## config.mk

```make
export PLATFORM = ihp-sg13g2
export DESIGN_NAME = cmd_rx_sequencer_flat
export DESIGN_NICKNAME = d
export VERILOG_FILES = /design/src/rtl/cmd_rx_sequencer_if.sv /design/src/rtl/cmd_rx_sequencer.sv /design/src/flat_wrapper.sv
export SDC_FILE = /design/constraint.sdc
export NUM_CORES = 1
export LEC_CHECK = 0
export ABC_AREA = 1
export BUFFER_PORTS_ARGS = -buffer_cell sg13g2_buf_2
export CAP_MARGIN = 20
export CORE_AREA = 18 18 81 84
export CTS_CLUSTER_DIAMETER = 30
export DETAILED_ROUTE_END_ITERATION = 8
export DIE_AREA = 0 0 99 102
export GPL_TIMING_DRIVEN = 0
export PLACE_DENSITY = 0.77
export SETUP_SLACK_MARGIN = 0.4
export SLEW_MARGIN = 40
export SYNTH_ARGS = -nofsm -noshare
export SYNTH_HDL_FRONTEND = slang
export SYNTH_SLANG_ARGS = --single-unit
```

## constraint.sdc

```tcl
create_clock -name sd_clock -period 1.22 [get_ports sd_clock]
set_input_delay 0.183 -clock sd_clock [delete_from_list [all_inputs] [get_ports sd_clock]]
set_output_delay 0.183 -clock sd_clock [all_outputs]
set_load 0.01 [all_outputs]
```

## src/rtl/cmd_rx_sequencer_if.sv

```systemverilog
// Handshake bundle between the SD command layer and the CMD-line response receive sequencer.
interface cmd_rx_sequencer_if;
  logic       start;
  logic       long_resp;
  logic       abort;
  logic       cmd_in;
  logic       deser_enable;
  logic       deser_reset;
  logic       busy;
  logic       done;
  logic       timeout;
  logic       end_bit_err;
  logic [7:0] bit_count;

  modport master (
    output start, long_resp, abort, cmd_in,
    input  deser_enable, deser_reset, busy, done, timeout, end_bit_err, bit_count
  );

  modport slave (
    input  start, long_resp, abort, cmd_in,
    output deser_enable, deser_reset, busy, done, timeout, end_bit_err, bit_count
  );
endinterface

```

## src/rtl/cmd_rx_sequencer.sv

```systemverilog
// CMD-line response receive controller: waits for a start bit, frames one 48/136-bit
// response for the deserializer and checks the end bit.
module cmd_rx_sequencer #(
  parameter int SHORT_BITS = 48,
  parameter int LONG_BITS  = 136,
  parameter int TIMEOUT    = 64
) (
  input  logic               sd_clock,
  input  logic               reset,
  cmd_rx_sequencer_if.slave  rx
);

  localparam int             CW        = (TIMEOUT > 2) ? $clog2(TIMEOUT) : 1;
  localparam logic [CW-1:0]  WAIT_LAST = CW'(TIMEOUT - 1);
  localparam logic [7:0]     LEN_SHORT = 8'(SHORT_BITS);
  localparam logic [7:0]     LEN_LONG  = 8'(LONG_BITS);

  typedef enum logic [1:0] {
    S_IDLE,
    S_WAIT_START,
    S_RECEIVE,
    S_DONE
  } state_t;

  state_t          r_state;
  logic [CW-1:0]   r_wait_cnt;
  logic [7:0]      r_bit_count;
  logic [7:0]      r_frame_len;
  logic            r_end_bit_err;
  logic            r_deser_reset;
  logic            r_timeout;

  state_t          w_state_nxt;
  logic [CW-1:0]   w_wait_cnt_nxt;
  logic [7:0]      w_bit_count_nxt;
  logic [7:0]      w_frame_len_nxt;
  logic            w_end_bit_err_nxt;
  logic            w_deser_reset_nxt;
  logic            w_timeout_nxt;
  logic            w_deser_enable;

  always_ff @(posedge sd_clock or negedge reset) begin
    if (!reset) begin
      r_state       <= S_IDLE;
      r_wait_cnt    <= '0;
      r_bit_count   <= '0;
      r_frame_len   <= '0;
      r_end_bit_err <= 1'b0;
      r_deser_reset <= 1'b0;
      r_timeout     <= 1'b0;
    end else begin
      r_state       <= w_state_nxt;
      r_wait_cnt    <= w_wait_cnt_nxt;
      r_bit_count   <= w_bit_count_nxt;
      r_frame_len   <= w_frame_len_nxt;
      r_end_bit_err <= w_end_bit_err_nxt;
      r_deser_reset <= w_deser_reset_nxt;
      r_timeout     <= w_timeout_nxt;
    end
  end

  // r_deser_reset is high exactly in the first WAIT_START cycle, so it doubles as the
  // guard that keeps a low CMD line in that cycle from being taken as the start bit.
  always_comb begin
    w_state_nxt       = r_state;
    w_wait_cnt_nxt    = r_wait_cnt;
    w_bit_count_nxt   = r_bit_count;
    w_frame_len_nxt   = r_frame_len;
    w_end_bit_err_nxt = r_end_bit_err;
    w_deser_reset_nxt = 1'b0;
    w_timeout_nxt     = 1'b0;
    w_deser_enable    = 1'b0;

    if (rx.abort) begin
      w_state_nxt = S_IDLE;
    end else begin
      case (r_state)
        S_IDLE: begin
          if (rx.start) begin
            w_state_nxt       = S_WAIT_START;
            w_frame_len_nxt   = rx.long_resp ? LEN_LONG : LEN_SHORT;
            w_wait_cnt_nxt    = '0;
            w_bit_count_nxt   = '0;
            w_end_bit_err_nxt = 1'b0;
            w_deser_reset_nxt = 1'b1;
          end
        end
        S_WAIT_START: begin
          w_wait_cnt_nxt = r_wait_cnt + CW'(1);
          if (!r_deser_reset && !rx.cmd_in) begin
            w_deser_enable  = 1'b1;
            w_state_nxt     = S_RECEIVE;
            w_bit_count_nxt = 8'd1;
          end else if (r_wait_cnt == WAIT_LAST) begin
            w_state_nxt   = S_IDLE;
            w_timeout_nxt = 1'b1;
          end
        end
        S_RECEIVE: begin
          w_deser_enable = 1'b1;
          if (r_bit_count == r_frame_len - 8'd1) begin
            w_bit_count_nxt   = r_frame_len;
            w_end_bit_err_nxt = ~rx.cmd_in;
            w_state_nxt       = S_DONE;
          end else begin
            w_bit_count_nxt = r_bit_count + 8'd1;
          end
        end
        S_DONE: begin
          w_state_nxt = S_IDLE;
        end
        default: begin
          w_state_nxt = S_IDLE;
        end
      endcase
    end
  end

  assign rx.deser_enable = w_deser_enable;
  assign rx.deser_reset  = r_deser_reset;
  assign rx.busy         = (r_state != S_IDLE);
  assign rx.done         = (r_state == S_DONE);
  assign rx.timeout      = r_timeout;
  assign rx.end_bit_err  = r_end_bit_err;
  assign rx.bit_count    = r_bit_count;

endmodule

```

## src/flat_wrapper.sv

```systemverilog
// flat-port wrapper written by rule: the top's interface ports become plain ports
module cmd_rx_sequencer_flat 
#(
  parameter int SHORT_BITS = 48,
  parameter int LONG_BITS  = 136,
  parameter int TIMEOUT    = 64
)
  (sd_clock, reset, rx_start, rx_long_resp, rx_abort, rx_cmd_in, rx_deser_enable, rx_deser_reset, rx_busy, rx_done, rx_timeout, rx_end_bit_err, rx_bit_count);
  cmd_rx_sequencer_if rx_i ();
  input  logic sd_clock;
  input  logic reset;
  input wire logic [$bits(rx_i.start)-1:0] rx_start;
  input wire logic [$bits(rx_i.long_resp)-1:0] rx_long_resp;
  input wire logic [$bits(rx_i.abort)-1:0] rx_abort;
  input wire logic [$bits(rx_i.cmd_in)-1:0] rx_cmd_in;
  output wire logic [$bits(rx_i.deser_enable)-1:0] rx_deser_enable;
  output wire logic [$bits(rx_i.deser_reset)-1:0] rx_deser_reset;
  output wire logic [$bits(rx_i.busy)-1:0] rx_busy;
  output wire logic [$bits(rx_i.done)-1:0] rx_done;
  output wire logic [$bits(rx_i.timeout)-1:0] rx_timeout;
  output wire logic [$bits(rx_i.end_bit_err)-1:0] rx_end_bit_err;
  output wire logic [$bits(rx_i.bit_count)-1:0] rx_bit_count;
  assign rx_i.start = rx_start;
  assign rx_i.long_resp = rx_long_resp;
  assign rx_i.abort = rx_abort;
  assign rx_i.cmd_in = rx_cmd_in;
  assign rx_deser_enable = rx_i.deser_enable;
  assign rx_deser_reset = rx_i.deser_reset;
  assign rx_busy = rx_i.busy;
  assign rx_done = rx_i.done;
  assign rx_timeout = rx_i.timeout;
  assign rx_end_bit_err = rx_i.end_bit_err;
  assign rx_bit_count = rx_i.bit_count;
  cmd_rx_sequencer #(.SHORT_BITS(SHORT_BITS), .LONG_BITS(LONG_BITS), .TIMEOUT(TIMEOUT)) u_core (.sd_clock(sd_clock), .reset(reset), .rx(rx_i));
endmodule
```

==> results.txt <==
Across the VDD grid, the largest voltage drop is 9.25 mV. The final standard cell utilization of the core was 0.762. The pre-CTS worst setup slack is -143 ps.

The startpoint-to-endpoint class of the critical path was reg2reg. Setup skew after layout: 5.81 ps. The run finished, with violations left. The power per cell area is 815 mW/mm^2.

The largest total area in the synthesized netlist belongs to sg13g2_dfrbpq_1. For this design the top-level I/O count stands at 20. The simple-gate portion of the synthesized area was 0.306. The critical path launch point type is a flop.

The via count of the first global-routing pass came out at 1224. CTS saw 21 sinks. The total overflow left after global routing is 0. The tools report the startpoint of the most critical hold path as rx_long_resp. Derived from the worst setup path, the maximum achievable clock frequency is 745 MHz. The worst hold path passes through 2 cells.

The post-route clock period utilization came out at 1.10. The part of the total power dissipated in combinational logic came out at 0.402. Subtracting the final worst setup slack from the clock period gives 1340 ps.

In this run the tool buffered the top-level ports with 19 buffer cells. The tools report the core region area as 0.00401 mm^2. The total number of vias came out at 1344.

The run gives 0 as the final-report max-slew violation count. The number of different library cells used by synthesis comes to 23. The number of max-fanout violations in the final report was 0; the overall power of the completed layout was 2490 uW. The worst hold path terminates at u_core.r_frame_len[5]$_DFFE_PN0P_.

The area share of xor/xnor cells in the synthesized design was 0.00712. Data on the critical path is required at its endpoint by 1300 ps. After floorplanning, the core was divided into 17 placement rows. The run gives 0 as the max-cap check violation count. For the insertion delay to the later sink of the worst-skew pair, the log shows 200 ps. Dividing the detail-routed via count by the number of cells gives 6.11. For the number of setup violations in the final report, the log shows 11.

The die covers 0.0101 mm^2. Entering global routing, the biggest net connects 9 pins. The register bit total from synthesis is 21.

By area, the combinational part of the netlist is dominated by simple AND/OR/NAND/NOR gates. Dividing the detail-routed wire length by the instance count gives 27.1 um. The global routing usage summed across all routing layers is 0.0732, and the length of routed wiring on Metal2 is 3.12 mm.

The number of synthesis warnings is 1, and the average size of a mapped cell is 14.8 um^2. The routed design has 5.96 mm of wire. Routed length on Metal4: 868 um.

The synthesis-to-finish area growth was 49.8%. The run gives 0 as the final number of hold-violating endpoints. The total iterations of the first detailed-routing run is 4, and the share of the synthesized area in compound gates (AO/OA/AOI/OAI) is 0.0952.

The run gives 0.504 as the sequential area share after synthesis. The worst hold-check path type was in2reg. The reg-to-reg startpoint was u_core.r_state[0]$_DFFE_PN0P_.

The tools report the net switching power as 739 uW. The run gives 1420 ps as the worst endpoint data arrival time. The tools report the clock root buffer as sg13g2_buf_2. The first global-routing pass estimated 7.93 mm of wire. Kind of end point of the critical path: a flop.

The post-CTS clock slew at the launch and capture registers of the worst setup and hold paths is 60 ps. From left edge to right edge, the die measures 99 um. The flow inserted 0 tap cells.

The maximum root-to-sink buffer count came out at 2. In the synthesized netlist, the number of instances is 138. In the post-synthesis netlist, the biggest area contributors are sg13g2_dfrbpq_1 (50%), sg13g2_nand2_1 (10%), sg13g2_nor2_1 (6.4%). The worst slew margin relative to its limit was 0.901; the share of total power consumed by net switching was 0.297. The cell area that synthesis handed to floorplanning was 0.00204 mm^2. The power share of the sequential group was 0.500; the weighted congestion reported at the end of routability-driven placement was 0.461.

The share of Yosys cell area claimed by the top area cell type is 0.504. The logs give 0.0889 uW for the leakage component of the power and -122 ps for the post-layout worst setup margin. The die is 102 um tall. The clock network fraction of design power was 0.098; the number of remaining DRC errors was 0. The HPWL after detailed placement was 2.82 mm; the initial DRC count was 200.

The net count of the finished layout came out at 225. The pin slew with the least headroom to its limit was 247 ps. The cell count of the worst reg-to-reg path was 12. For the synthesized netlist net count, the log shows 144. The initial antenna violation count is 0.

The repair_antennas step left the layout with diodes totalling 0. Along the worst path, the maximum fanout reaches 5. The number of nets with antenna violations after routing is 0. Fraction of final layout cells sized beyond drive strength 1: 0.486. TritonCTS built the clock tree. The tools report the H-tree depth reported by CTS as 2. The logs give 1.95 mm for the routed wire length on Metal3 and 5 for the number of buffers created by CTS. The layout filler cell count came out at 153. For the internal power, the log shows 1750 uW. The worst register-to-register path has a setup slack of -120 ps. The post-synthesis mux area share came out at 0. In this run the critical register-to-register path is captured at u_core.r_state[1]$_DFFE_PN0P_. The starting density of the core came out at 0.509.

Setup repair after global routing could not meet its margin everywhere. The final reports fail on setup timing.
-- layer usage --
layer,global-route usage,part of all wire
Metal5,0,0.0037
Metal4,0.0127,0.15
Metal3,0.0899,0.33
Metal2,0.204,0.52
-- sequential cells by signal, indices dropped and copies added, names as in the netlist --
name,flops
u_core.rx.timeout,1
u_core.rx.end_bit_err,1
u_core.rx.bit_count,8
u_core.r_frame_len,2
u_core.r_state,2
u_core.rx.deser_reset,1
u_core.r_wait_cnt,6
-- power by group through the flow --
| stage | clock network (uW) | logic [uW] | registers [uW] |
|---|---|---|---|
| after floorplan | 0 | 353 | 1250 |
| after global placement | 0 | 486 | 1240 |
| after detailed placement | 0 | 510 | 1250 |
| after CTS | 248 | 756 | 1240 |
| after global routing | 276 | 1060 | 1260 |
| final | 244 | 1000 | 1250 |
-- layout make-up --
| type | count | area, um^2 | area share |
|---|---|---|---|
| Timing Repair Buffer | 74 | 769 | 0.252 |
| Inverter | 21 | 152 | 0.0499 |
| Multi-Input combinational cell | 95 | 989 | 0.324 |
| Clock inverter | 3 | 16.3 | 0.00534 |
| Clock buffer | 5 | 45.4 | 0.0148 |
| Sequential cell | 21 | 1040 | 0.340 |
| Buffer | 1 | 45.4 | 0.0148 |
-- how the worst max path moves through the flow --
stage                                       start                            endpoint  depth (start not counted)
finish              u_core.r_state[0]$_DFFE_PN0P_       u_core.r_state[1]$_DFFE_PN0P_                         12
global route        u_core.r_state[0]$_DFFE_PN0P_       u_core.r_state[1]$_DFFE_PN0P_                         12
CTS                 u_core.r_state[0]$_DFFE_PN0P_                     rx_deser_enable                          7
detailed placement  u_core.r_state[0]$_DFFE_PN0P_  u_core.rx.bit_count[4]$_DFFE_PN0P_                         10
global placement    u_core.r_state[0]$_DFFE_PN0P_  u_core.rx.bit_count[5]$_DFFE_PN0P_                          9
floorplan           u_core.r_state[0]$_DFFE_PN0P_  u_core.rx.bit_count[7]$_DFFE_PN0P_                          8
-- cells in the mapped netlist, drive strengths merged --
cell,number
a21oi,13
a221oi,1
a22oi,1
and3,1
buf,1
dfrbpq,21
inv,21
nand2,31
nand3,6
nand3b,1
nor2,23
nor2b,3
nor3,8
o21ai,5
or3,1
xnor2,1
-- worst max-delay path: stages (launching register included) --
cell             delay [ps]
sg13g2_dfrbpq_2         230
sg13g2_buf_16            80
sg13g2_buf_16            70
sg13g2_nand2_2           80
sg13g2_inv_2             60
sg13g2_nand3_1          140
sg13g2_buf_1            120
sg13g2_buf_1             70
sg13g2_buf_2             80
sg13g2_buf_2             80
sg13g2_buf_1             70
sg13g2_buf_1             80
sg13g2_a21oi_2           60
-- logic make-up (layout without fill, tap and decap cells) --
logic type | after synthesis | count (layout)
simple gates | 74 | 74
buf+inv | 22 | 104
flops | 21 | 21
compound gates | 20 | 20
xor+xnor | 1 | 1
-- cells in the final DEF, fill, tap and decap left out, types with 4 or more instances in the layout --
| cell | count |
|---|---|
| sg13g2_dfrbpq_1 | 16 |
| sg13g2_nand3_1 | 6 |
| sg13g2_a21oi_2 | 9 |
| sg13g2_buf_8 | 8 |
| sg13g2_buf_1 | 30 |
| sg13g2_o21ai_1 | 5 |
| sg13g2_inv_2 | 5 |
| sg13g2_nand2_2 | 8 |
| sg13g2_inv_1 | 15 |
| sg13g2_nor2_2 | 16 |
| sg13g2_nand2_1 | 23 |
| sg13g2_nor3_2 | 8 |
| sg13g2_dfrbpq_2 | 5 |
| sg13g2_a21oi_1 | 4 |
| sg13g2_nor2_1 | 7 |
| sg13g2_buf_2 | 40 |
-- what timing repair did --
action | in CTS | in global routing
endpoints found under the setup margin | 24 | 24
resized for setup | 34 | 28
setup buffers | 39 | 12
hold buffers | 0 | 0
pin swaps | 18 | 15
-- per-stage QoR --
step	hold slack, ps	cell area [um^2]	setup TNS (ps)	cells
after floorplan	236	2080	0	138
after global placement	278	2260	0	157
after global routing	93.9	3060	-1500	220
after detailed placement	288	2280	-1040	161
final	113	3060	-395	220
after CTS	108	2820	0	208
Note: power is estimated with default switching activity, not from simulation.
